==> src/rtl/counter_ctrl_pkg.sv <==
// Shared state encodings and defaults for the counter sequencing controller.
package counter_ctrl_pkg;
  localparam int STATE_W      = 2;
  localparam int PRESCALE_DEF = 4;
  localparam int SCAN_DIV_DEF = 8;

  typedef enum logic [STATE_W-1:0] {
    ST_IDLE  = 2'd0,
    ST_RUN   = 2'd1,
    ST_PAUSE = 2'd2,
    ST_DONE  = 2'd3
  } state_t;

  // Width of a modulo-n counter; a divide-by-1 still needs one bit to exist.
  function automatic int cnt_width(input int n);
    return (n > 1) ? $clog2(n) : 1;
  endfunction
endpackage

==> src/rtl/counter_ctrl_rise_pulse.sv <==
// Rising-edge detector: one registered pulse per low-to-high transition of a level command.
module rise_pulse (
  input  logic clk,
  input  logic rst,
  input  logic level,
  output logic pulse
);
  logic prev;

  always_ff @(posedge clk or negedge rst) begin
    if (!rst) begin
      prev  <= 1'b0;
      pulse <= 1'b0;
    end else begin
      prev  <= level;
      pulse <= level & ~prev;
    end
  end
endmodule

==> src/rtl/counter_ctrl.sv <==
// Start/stop/clr sequencer driving prescaled counter enables, a limit stop and the LED byte select.
// Define COUNTER_CTRL_AUTOSCAN_EN to rotate sel automatically instead of following sel_in.
module counter_ctrl
  import counter_ctrl_pkg::*;
#(
  parameter int PRESCALE = PRESCALE_DEF,
  parameter int SCAN_DIV = SCAN_DIV_DEF
) (
  input  logic               clk,
  input  logic               rst,
  input  logic               start,
  input  logic               stop,
  input  logic               clr,
  input  logic [31:0]        limit,
  input  logic [31:0]        count,
  input  logic [1:0]         sel_in,
  output logic               cnt_en,
  output logic               cnt_clr,
  output logic [1:0]         sel,
  output logic               done,
  output logic               busy,
  output logic [STATE_W-1:0] state
);
  localparam int            PW       = cnt_width(PRESCALE);
  localparam logic [PW-1:0] PRE_LAST = PW'(PRESCALE - 1);

  state_t        st;
  logic [PW-1:0] presc;
  logic          start_p, stop_p, clr_p;

  rise_pulse u_start (.clk(clk), .rst(rst), .level(start), .pulse(start_p));
  rise_pulse u_stop  (.clk(clk), .rst(rst), .level(stop),  .pulse(stop_p));
  rise_pulse u_clr   (.clk(clk), .rst(rst), .level(clr),   .pulse(clr_p));

  assign state = st;

  // The stop cycle still counts as a RUN cycle, so a pause resumes on the same phase.
  always_ff @(posedge clk or negedge rst) begin
    if (!rst) begin
      st      <= ST_IDLE;
      presc   <= '0;
      cnt_en  <= 1'b0;
      cnt_clr <= 1'b0;
      busy    <= 1'b0;
      done    <= 1'b0;
    end else begin
      cnt_en  <= 1'b0;
      cnt_clr <= 1'b0;
      if (clr_p) begin
        st      <= ST_IDLE;
        presc   <= '0;
        cnt_clr <= 1'b1;
        busy    <= 1'b0;
        done    <= 1'b0;
      end else begin
        case (st)
          ST_IDLE, ST_PAUSE: begin
            if (start_p && !stop_p) begin
              st   <= ST_RUN;
              busy <= 1'b1;
            end
          end
          ST_RUN: begin
            if (count == limit) begin
              st    <= ST_DONE;
              presc <= '0;
              busy  <= 1'b0;
              done  <= 1'b1;
            end else begin
              if (presc == PRE_LAST) begin
                presc  <= '0;
                cnt_en <= 1'b1;
              end else begin
                presc <= presc + PW'(1);
              end
              if (stop_p) begin
                st   <= ST_PAUSE;
                busy <= 1'b0;
              end
            end
          end
          default: ;
        endcase
      end
    end
  end

`ifdef COUNTER_CTRL_AUTOSCAN_EN
  localparam int            SW        = cnt_width(SCAN_DIV);
  localparam logic [SW-1:0] SCAN_LAST = SW'(SCAN_DIV - 1);
  logic [SW-1:0] scan;
  logic [1:0]    unused_sel_in;
  assign unused_sel_in = sel_in;

  always_ff @(posedge clk or negedge rst) begin
    if (!rst) begin
      scan <= '0;
      sel  <= 2'd0;
    end else if (scan == SCAN_LAST) begin
      scan <= '0;
      sel  <= sel + 2'd1;
    end else begin
      scan <= scan + SW'(1);
    end
  end
`else
  localparam int unused_scan_div = SCAN_DIV;

  always_ff @(posedge clk or negedge rst) begin
    if (!rst) sel <= 2'd0;
    else      sel <= sel_in;
  end
`endif
endmodule

==> config.mk <==
export PLATFORM = ihp-sg13g2
export DESIGN_NAME = counter_ctrl
export DESIGN_NICKNAME = d
export VERILOG_FILES = /design/src/rtl/counter_ctrl_pkg.sv /design/src/rtl/counter_ctrl_rise_pulse.sv /design/src/rtl/counter_ctrl.sv
export SDC_FILE = /design/constraint.sdc
export NUM_CORES = 1
export LEC_CHECK = 0
export BUFFER_PORTS_ARGS = -buffer_cell sg13g2_buf_2
export CORE_UTILIZATION = 35
export DETAILED_ROUTE_END_ITERATION = 16
export GPL_TIMING_DRIVEN = 0
export PLACE_DENSITY_LB_ADDON = 0.15
export SYNTH_ARGS = -nofsm -noshare
export SYNTH_HDL_FRONTEND = slang
export SYNTH_SLANG_ARGS = --single-unit
==> constraint.sdc <==
create_clock -name clk -period 2.9 [get_ports clk]
set_input_delay 0.725 -clock clk [delete_from_list [all_inputs] [get_ports clk]]
set_output_delay 0.725 -clock clk [all_outputs]
set_load 0.02 [all_outputs]
# [After elaboration in Yosys (flattened, before gate mapping)]
# Index checks and enable logic that the tools add are counted.
[word_totals] rom_bits=0 mem_bits_rw=0 register_bits=16 word_cells=57 n_memories=0 latchBits=0
[classes] n_reduce_logical=9 n_bitwise=6 n_addsub=1 n_eq_ne=6 n_div=0 n_mux=22 multipliers=0 n_shift=0 magnitude_cmp=0
[ops] operator="32-bit equality test" n=1
[ops] operator="2-bit 2-to-1 mux" n=8
[ops] operator="1-bit 2-to-1 mux" n=12
[ops] operator="2-bit equality test (second input constant)" n=2
[ops] operator="4-bit by 2-bit != test with 1-bit output (second input constant)" n=1
[ops] operator="2-bit one-hot mux with 2 select lines" n=1
[ops] operator="2-bit nonzero test" n=2
[ops] operator="1-bit AND" n=3
[ops] operator="3-bit by 2-bit != test with 1-bit output (second input constant)" n=1
[ops] operator="1-bit NOT" n=3
[ops] operator="3-bit AND reduction" n=1
[ops] operator="3-bit nonzero test" n=1
[ops] operator="2-bit by 1-bit adder with 2-bit output (second input constant)" n=1
[ops] operator="2-bit by 1-bit equality test with 1-bit output (second input constant)" n=1
[ops] operator="2-bit zero test" n=1
[ops] operator="1-bit one-hot mux with 2 select lines" n=1
[ops] operator="2-bit AND reduction" n=1
[ops] operator="2-bit OR reduction" n=1
[ops] operator="1-bit logical AND" n=1
[ops] operator="1-bit zero test" n=1

# [Logic depth before layout (Yosys ltp)]
# Gate-level depths: netlist (run 1).
[depth] ltp_word=5 mapped_depth=5 depth_no_buf=5

# [Modules after synthesis]
# A second synthesis (run 1) with hierarchy kept.
[unflattened] cells_unflattened=93 area_unflattened_um2=1692.8
[modules_own_cells] mod="counter_ctrl" area_per_inst_um2=1360.8 instances=1 cells_each=84
[modules_own_cells] mod="rise_pulse" area_per_inst_um2=110.7 instances=3 cells_each=3

# [Least setup slack after synthesis (run 1)]
# OpenSTA, ideal clock, no wires.
[synth_path] kind="input -> register" startpoint="input port count[19]" endpoint="register st[1] (netlist: state[1])" stages=5 setup_time_ns=0.138 path_buffers=0 setup_slack_ns=1.373 arrival_time_ns=1.389 cell_sequence="xnor2_1 nand4_1 nor4_2 nand3_1 a221oi_1"
[synth_via] elab_chain_len=4 elab_cells_between_ends=6
[synth_lines] element="start, declared" line="counter_ctrl.sv:15" text="input logic [31:0] count,"
[synth_lines] element="32-bit equality test (*)" line="counter_ctrl.sv:64" text="if (count == limit) begin"
[synth_lines] element="2-bit 2-to-1 mux" line="counter_ctrl.sv:64"
[synth_lines] element="2-bit one-hot mux with 2 select lines" line="counter_ctrl.sv:56" text="case (st)"
[synth_lines] element="2-bit 2-to-1 mux" line="counter_ctrl.sv:49" text="if (clr_p) begin"
[synth_lines] element="end signal, assigned" line="counter_ctrl.sv:50" text="st <= ST_IDLE;"
[synth_lines] element="end signal, assigned" line="counter_ctrl.sv:59" text="st <= ST_RUN;"
[synth_lines] element="end signal, assigned" line="counter_ctrl.sv:65" text="st <= ST_DONE;"
[synth_lines] element="end, declared" line="counter_ctrl.sv:27" text="state_t st;"
# Mark *: on every way between the ends. The rest lies on a longest branch, timed or not.
# A chain may end at the register's enable or synchronous reset.

# [Worst setup path in the final report (run 1)]
[layout_path] startpoint="input port count[3]" endpoint="register st[1] (netlist: state[1])"
# Same word-level chain as after synthesis.

==> results of run 1 <==
## layer usage
metal	global-route usage (%)	vias up	share of wire, %
Metal4	0	0	0.23
Metal5	0	-	0
Metal3	7.98	4	37
Metal2	16.0	333	63
Metal1	-	507	-
## metrics by stage
step	hold WS [ns]	utilization, %	cell area [um2]
after floorplan	0.214	-	1680
after global placement	0.219	54.2	2390
after detailed placement	0.219	54.5	2400
after CTS	0.230	55.5	2450
after global routing	0.236	55.5	2450
final	0.231	55.5	2450
## layout make-up
class,instances,area [um2]
inverters,4,21.8
fillers,259,1960
multi-input cells,73,876
flip-flops and latches,16,784
repair buffers,80,722
clock buffers,5,45.4
## flip-flops by register name, summed over array words and instances, names as in the netlist
| name | count |
|---|---|
| u_clr.pulse | 1 |
| u_stop.pulse | 1 |
| presc | 2 |
| sel | 2 |
| u_start.prev | 1 |
| done | 1 |
| u_clr.prev | 1 |
| u_start.pulse | 1 |
| state | 2 |
| cnt_clr | 1 |
| busy | 1 |
| u_stop.prev | 1 |
| cnt_en | 1 |
## worst max path at each step
stage | cells past startpoint | slack [ns] | endpoint | from
2_1_floorplan | 5 | 1.37 | state[1] | count[19]
3_3_place_gp | 6 | 1.17 | state[1] | count[25]
3_5_place_dp | 6 | 1.12 | state[1] | count[3]
4_1_cts | 6 | 1.30 | state[1] | count[3]
5_1_grt | 6 | 1.17 | state[1] | count[9]
6_report | 6 | 1.33 | state[1] | count[3]
## power groups by stage
stage	Clock, mW	Sequential, mW	Combinational, mW
after floorplan	0	0.329	0.0377
after global placement	0	0.325	0.0864
after detailed placement	0	0.326	0.0907
after CTS	0.0798	0.322	0.0910
after global routing	0.0886	0.323	0.0991
final	0.0764	0.322	0.0899
## placed cells by master (no fill, tap or decap), types with 3 or more instances in the layout
cell type and n:
a21oi_1 3, buf_2 83, dfrbpq_1 16, inv_1 4, nand4_1 9, nor2_1 6, nor2b_1 4, o21ai_1 4
xnor2_1 32
## kinds of logic (layout without fill, tap and decap cells)
kind of cell,after synthesis,in the layout,share of synthesized area [%]
AO/OA/AOI/OAI,10,10,6.26
XOR/XNOR,32,32,27.6
buffers and inverters,4,89,1.29
flip-flops,16,16,46.6
AND/OR/NAND/NOR,31,31,18.2
==> flow_summary.ini, run 1 <==
[outcome]
outcome = finished, final reports clean

[global_route]
grt_max_degree = 9
grt_pass1_vias = 977
grt_usage_pct = 5.72
grt_pass1_wl_um = 6710
grt_overflow = 0
antenna_found_initial = 0

[critical_path]
cp_top_family = simple AND/OR/NAND/NOR gates
path_class = input port to flop
worst_setup_path_end_kind = flop
critPathLaunchType = input port
cpPeakStageDelay_ns = 0.19
crit_buf_inv = 1
timing.rr.start = state[0]
critPathMaxFanout = 3
regToRegSetupSlack_ns = 1.98
crit_chain = buf_2 -> xnor2_1 -> nand4_1 -> nor4_2 -> nand3_1 -> a221oi_1
timing.rr.end = presc[1]
required_ns = 2.93
crit_path_top_delay_cell = nor4_2
arrival_ns = 1.60
reg2regPathDepth = 5

[flow_run]
drv_cap = 0

[clock_tree]
cts_tree = built
htreeDepth = 2
cts_setup_buffers = 0
cts_resized = 0
clk_pin_slew_ns = 0.05
cts_root_buf = buf_2
numCtsBuffers = 5
clkLatencyLatePin_ns = 0.17
numClockSinks = 16
holdBufCountCts = 0
clock_path_buffers = 2

[timing]
drv_slew = 0
timing.setup.tns_ns = 0
fmax_mhz = 638
fin_skew_ns = 0.00225
fanout_violations = 0
setup_ws_ns = 1.33
relSlewSlack_pct = 91.4
tightest_slew_ns = 0.215
finalSetupViolCount = 0
post-route-period-util_pct = 54.1
rsz0062_at_grt = no
hold_viol = 0
fin_crit_ns = 1.57

[die]
pin_count = 79
coreArea_um2 = 4410
tap_cells = 0
start_util_pct = 38.1
die_x_um = 104
die-height_um = 104
die_area_um2 = 10900
row_count = 17

[pwr]
combPwrFrac_pct = 18.4
power.switching_mw = 0.0861
vdd_drop_max_uv = 928
intPower_mw = 0.402
pwr-share-seq_pct = 66.0
design_power_total_mw = 0.488
p_clk_share_pct = 15.6
power.density_nw_per_um2 = 199
leakagePower_nw = 137
swShare_pct = 17.6

[drt]
wl_metal3_um = 1570
drt_first_pass_iters = 3
drt_iter0_markers = 34
wl_per_cell_um = 23.9
ant_nets = 0
metal4_length_um = 10
drc = 0
viasPerCell = 4.74
vias = 844
route.layer.metal2.wl_um = 2680
drt_wl_total_um = 4260

[synthesis]
synth-seq-cells = 16
yosysMostFrequentCell = xnor2_1
syn-num-nets = 164
synth_area_leaders = dfrbpq_1 47%, xnor2_1 28%, nand4_1 5.8%, nor2_1 2.6%, nor2b_1 2.2%
synth_area_um2 = 1680
syn_area_per_cell_um2 = 18.1
synthCells = 93
ys_seq_area_share_pct = 46.6
synth_top_area_cell = dfrbpq_1
netlist.area_leader.share_pct = 46.6
synth_cell_type_count = 18
synth_flop_cell = dfrbpq_1
yosysWarnings = 1
synth_common_cells = 32 x xnor2_1, 16 x dfrbpq_1, 9 x nand4_1

[hold_path]
min_to = u_start.pulse
min-delay-start = u_start.prev
holdPathStages = 1
hp-class = flop to flop

[placed_design]
post-place-ws_ns = 1.12
numPortBuffers = 78
dpl.cell_count = 173
routabilityCongestion = 0.515
hpwl_um = 3890

[layout]
drive_gt1_share_pct = 47.2
fin_nets = 251
synthToLayoutAreaGrowth_pct = 45.6
final_cells = 178
diodes = 0
Note: power is estimated with default switching activity, not from simulation.
==> inputs of run 2 (changes only) <==
--- a/config.mk
+++ b/config.mk
@@ -5,6 +5,7 @@
 export SDC_FILE = /design/constraint.sdc
 export NUM_CORES = 1
 export LEC_CHECK = 0
+export ABC_AREA = 1
 export BUFFER_PORTS_ARGS = -buffer_cell sg13g2_buf_2
 export CORE_UTILIZATION = 35
 export DETAILED_ROUTE_END_ITERATION = 16
==> constraint.sdc (replaced) <==
create_clock -name clk -period 1.4 [get_ports clk]
set_input_delay 0.35 -clock clk [delete_from_list [all_inputs] [get_ports clk]]
set_output_delay 0.35 -clock clk [all_outputs]
set_load 0.02 [all_outputs]
==> flow_summary.ini, run 2 <==
[clock_tree]
clkLatencyLatePin_ns = 0.18
clk_pin_slew_ns = 0.04
htreeDepth = 2
cts_setup_buffers = 0
cts_tree = built
numClockSinks = 16
cts_root_buf = buf_4
numCtsBuffers = 5
cts_resized = 0
holdBufCountCts = 0
clock_path_buffers = 2

[die]
die_x_um = 106
coreArea_um2 = 4830
die-height_um = 106
row_count = 18
tap_cells = 0
start_util_pct = 37.0
pin_count = 79
die_area_um2 = 11300

[global_route]
antenna_found_initial = 0
grt_usage_pct = 5.18
grt_overflow = 0
grt_pass1_wl_um = 6210
grt_pass1_vias = 973
grt_max_degree = 9

[placed_design]
numPortBuffers = 78
routabilityCongestion = 0.563
placed_cell_area_um2 = 2510
hpwl_um = 3820

[critical_path]
critPathMaxFanout = 3
arrival_ns = 1.11
critPathLaunchType = input port
worst_setup_path_end_kind = flop
path_class = input port to flop
required_ns = 1.46

[layout]
layout.cells.most_common = buf_2
diodes = 0
layout_common_cells = 78 x buf_2, 33 x xnor2_1, 26 x nand2_1
fill_cells = 282
synthToLayoutAreaGrowth_pct = 44.4
fin_nets = 271
fin_area_um2 = 2580
drive_gt1_share_pct = 47.0

[synthesis]
syn-num-nets = 184
yosysWarnings = 1
synth-compound-area-share_pct = 2.54
synth-seq-cells = 16
syn_area_per_cell_um2 = 15.8
synth-simple-area-share_pct = 25.7
synth_area_leaders = dfrbpq_1 44%, xnor2_1 27%, nand2_1 11%, nor2_1 4.9%, nand2_2 2.4%
synth_top_area_cell = dfrbpq_1
netlist.area_leader.share_pct = 43.8
synth_xor_area_share_pct = 26.8
synth_cell_type_count = 14
synth_common_cells = 33 x xnor2_1, 26 x nand2_1, 16 x dfrbpq_1
synthMuxAreaShare_pct = 0
yosysMostFrequentCell = xnor2_1
synth_area_um2 = 1790
synthCells = 113
ys_seq_area_share_pct = 43.8
synth_flop_cell = dfrbpq_1
synth_comb_area_leader = XOR/XNOR gates

[timing]
relSlewSlack_pct = 91.5
fin_skew_ns = 0.00177
drv_slew = 0
fmax_mhz = 955
finalSetupViolCount = 0
post-route-period-util_pct = 74.8
hold_viol = 0
rsz0062_at_grt = no
fin_crit_ns = 1.05
tightest_slew_ns = 0.214
timing.setup.tns_ns = 0
fanout_violations = 0

[pwr]
power.density_nw_per_um2 = 518
swShare_pct = 22.9
vdd_drop_max_uv = 3920
pwr-share-seq_pct = 56.8
power.switching_mw = 0.307
leakagePower_nw = 157
intPower_mw = 1.03
p_clk_share_pct = 16.9
combPwrFrac_pct = 26.4

[drt]
vias = 894
drc = 0
drt_first_pass_iters = 2
drt_wl_total_um = 4260
wl_per_cell_um = 21.5
viasPerCell = 4.52
drt_iter0_markers = 18
ant_nets = 0

[flow_run]
drv_cap = 0

[outcome]
outcome = finished, final reports clean

[hold_path]
hp-class = flop to flop
-- run 2: cell types whose count changed in the layout (fill, tap and decap cells not counted), sizes merged --
cell,before,now
a21o,1,0
a21oi,3,2
a221oi,2,0
and2,1,0
and3,1,0
nand2,2,30
nand3,2,4
nand3b,2,0
nand4,9,0
nor2,6,15
nor3,2,1
nor4,1,0
o21ai,4,3
xnor2,32,33
-- run 2: critical path, stage by stage --
cell and delay (ns):
buf_2 0.06, xnor2_1 0.09, nand2_1 0.06, nor2_1 0.07
nand2_1 0.08, nor2_2 0.08, nand2_2 0.08, nand3_1 0.07
nand2_2 0.07, nand2_1 0.05, nand2b_2 0.04
-- run 2: layout make-up --
cell class,count,area (um2),share of cell area (%)
clock buffer,5,72.6,2.81
inverter,4,21.8,0.843
multi-input combinational,93,983,38.1
sequential,16,784,30.3
timing repair buffer,80,722,27.9
-- run 2: cell families after synthesis --
logic type | after synthesis
simple gates | 55
xor+xnor | 33
compound gates | 5
flops | 16
buf+inv | 4
-- run 2: metrics by stage --
step           std cells  hold WS [ns]  worst slack (ns)  utilization [%]  total power [mW]
6_report             198         0.227             0.353             53.5              1.34
5_1_grt              198         0.242             0.227             53.5              1.41
4_1_cts              198         0.229             0.344             53.5              1.35
3_5_place_dp         193         0.221             0.159             52.0              1.12
3_3_place_gp         191         0.219             0.193             51.7              1.11
2_1_floorplan        113         0.214             0.332                -             0.972
-- run 2: final timing paths --
check / start / endpoint / slack [ns] / cells after the start
worst min-delay path: u_stop.prev / u_stop.pulse / 0.23 / 1
worst min register to register: u_stop.prev / u_stop.pulse / 0.23 / 1
worst max-delay path: count[14] / state[1] / 0.35 / 11
min in group asynchronous: rst / state[0] / 0.34 / 1
max in group asynchronous: rst / u_stop.prev / 0.53 / 3
worst max register to register: state[0] / state[1] / 0.53 / 6
-- run 2: per-layer routing --
metal	vias up	routed length [um]	track usage, %
Metal1	533	-	-
Metal2	357	2640	14.5
Metal3	4	1600	7.12
Metal4	0	24	0
Metal5	-	0	0
-- run 2: power by group through the flow --
stage	Combinational (mW)	Sequential (mW)	Clock [mW]
after CTS	0.358	0.761	0.233
after global placement	0.344	0.763	0
after floorplan	0.187	0.785	0
after global routing	0.392	0.768	0.248
after detailed placement	0.355	0.766	0
final	0.353	0.760	0.226
==> inputs of run 3 (changes only) <==
--- a/config.mk
+++ b/config.mk
@@ -5,7 +5,7 @@
 export SDC_FILE = /design/constraint.sdc
 export NUM_CORES = 1
 export LEC_CHECK = 0
-export ABC_AREA = 1
+export ABC_AREA = 0
 export BUFFER_PORTS_ARGS = -buffer_cell sg13g2_buf_2
 export CORE_UTILIZATION = 35
 export DETAILED_ROUTE_END_ITERATION = 16
==> constraint.sdc (replaced) <==
create_clock -name clk -period 0.9 [get_ports clk]
set_input_delay 0.225 -clock clk [delete_from_list [all_inputs] [get_ports clk]]
set_output_delay 0.225 -clock clk [all_outputs]
set_load 0.02 [all_outputs]
==> flow_summary.ini, run 3 (synthesized netlist as in run 1, its figures left out) <==
[outcome]
outcome = finished with violations
violations = setup timing

[timing]
rsz0062_at_grt = yes
fmax_mhz = 995
finalSetupViolCount = 7
whs_ns = 0.134
relSlewSlack_pct = 91.7
fin_crit_ns = 1.01
fanout_violations = 0
post-route-period-util_pct = 112
setup_ws_ns = -0.105
tightest_slew_ns = 0.207
hold_viol = 0
fin_skew_ns = 0.00344
drv_slew = 0

[layout]
diodes = 0
drive_gt1_share_pct = 47.5
final_cells = 181
fin_nets = 254
layout.cells.most_common = buf_2
layout_common_cells = 74 x buf_2, 32 x xnor2_1, 16 x dfrbpq_1
fin_area_um2 = 2650
synthToLayoutAreaGrowth_pct = 57.8

[global_route]
grt_pass1_vias = 990
grt_util_metal3_pct = 8.45
metal4_usage_pct = 0
use_metal2_pct = 16.9
antenna_found_initial = 0
grt_usage_pct = 6.07
grt_overflow = 0
grt_busiest_layer = Metal2
grt_max_degree = 9
grt_pass1_wl_um = 6870

[clock_tree]
clkLatencyLatePin_ns = 0.18
htreeDepth = 2
clk_pin_slew_ns = 0.05
holdBufCountCts = 0
cts_root_buf = buf_2
clock_path_buffers = 2
numClockSinks = 16
cts_tree = built
numCtsBuffers = 5

[hold_path]
holdPathStages = 1
min_to = sel[1]
min-delay-start = sel_in[1]
hp-class = input port to flop

[drt]
metal4_length_um = 97
wl_metal3_um = 1750
drt_first_pass_iters = 4
ant_nets = 0
vias = 898
drt_iter0_markers = 64
wl_per_cell_um = 25.6
viasPerCell = 4.96
drc = 0
route.layer.metal2.wl_um = 2800
drt_wl_total_um = 4640

[critical_path]
arrival_ns = 1.07
required_ns = 0.96
worst_setup_path_end_kind = flop
timing.rr.start = state[0]
critPathMaxFanout = 3
regToRegSetupSlack_ns = 0.03
reg2regPathDepth = 5
timing.rr.end = presc[1]
critPathLaunchType = input port
path_class = input port to flop

[pwr]
vdd_drop_max_uv = 3130
leakagePower_nw = 127
power.density_nw_per_um2 = 612

[die]
die_x_um = 104
pin_count = 79
die-height_um = 104
tap_cells = 0
row_count = 17
die_area_um2 = 10900
start_util_pct = 38.1
coreArea_um2 = 4410

[flow_run]
drv_cap = 0

[placed_design]
hpwl_um = 4020
placed_cell_area_um2 = 2400
dpl.cell_count = 173
numPortBuffers = 78
routabilityCongestion = 0.513
## run 3: cell count changes in the layout (fill, tap and decap cells not counted), moves of 3 or more
cell     change
buf_8        +7
nand4_1      +9
nor2_2       -3
nor2_1       -6
buf_2        -4
nand2_1     -24
nand2_2      -4
buf_4        -5
buf_1        +3
## run 3: what timing repair did
item,4_1_cts,5_1_grt
setup buffers,2,1
pin swaps,8,5
resized for setup,9,4
endpoints found under the setup margin,6,7
## run 3: routing by layer
| metal | part of all wire [%] | vias to the layer above |
|---|---|---|
| Metal2 | 60 | 369 |
| Metal4 | 2.1 | 0 |
| Metal5 | 0 | - |
| Metal3 | 38 | 17 |
| Metal1 | - | 512 |
## run 3: final cells by class
| cell class | instances | area [um2] |
|---|---|---|
| clock buffers | 5 | 45.4 |
| fillers | 251 | 1760 |
| flip-flops and latches | 16 | 784 |
| inverters | 4 | 21.8 |
| repair buffers | 83 | 918 |
| multi-input cells | 73 | 885 |
## run 3: how the worst max path moves through the flow
stage | endpoint | cells past startpoint | slack (ns) | startpoint
6_report | busy | 7 | -0.11 | count[13]
5_1_grt | busy | 7 | -0.16 | limit[0]
4_1_cts | state[1] | 6 | -0.09 | count[0]
3_5_place_dp | state[1] | 6 | -0.33 | count[25]
3_3_place_gp | state[1] | 6 | -0.33 | count[25]
2_1_floorplan | state[1] | 5 | -0.13 | count[19]
## run 3: metrics by stage
stage	TNS, ns	power (mW)	utilization, %	setup slack [ns]
6_report	-0.465	1.62	60.2	-0.105
3_5_place_dp	-2.16	1.35	54.5	-0.333
2_1_floorplan	-0.456	1.18	-	-0.127
4_1_cts	-0.471	1.62	59.0	-0.0949
5_1_grt	-0.862	1.70	60.2	-0.162
3_3_place_gp	-1.66	1.33	54.2	-0.329
## run 3: worst max-delay path, cell delays in order
cell and delay (ns):
buf_2 0.06, xnor2_1 0.08, nand4_1 0.15, nor4_2 0.18, nand3_1 0.16, buf_1 0.10, a21o_1 0.11
## run 3: report_power, final
group	internal [mW]	total, mW	switching (mW)
Clock	0.110	0.254	0.144
Combinational	0.210	0.332	0.122
Sequential	1.01	1.04	0.0256
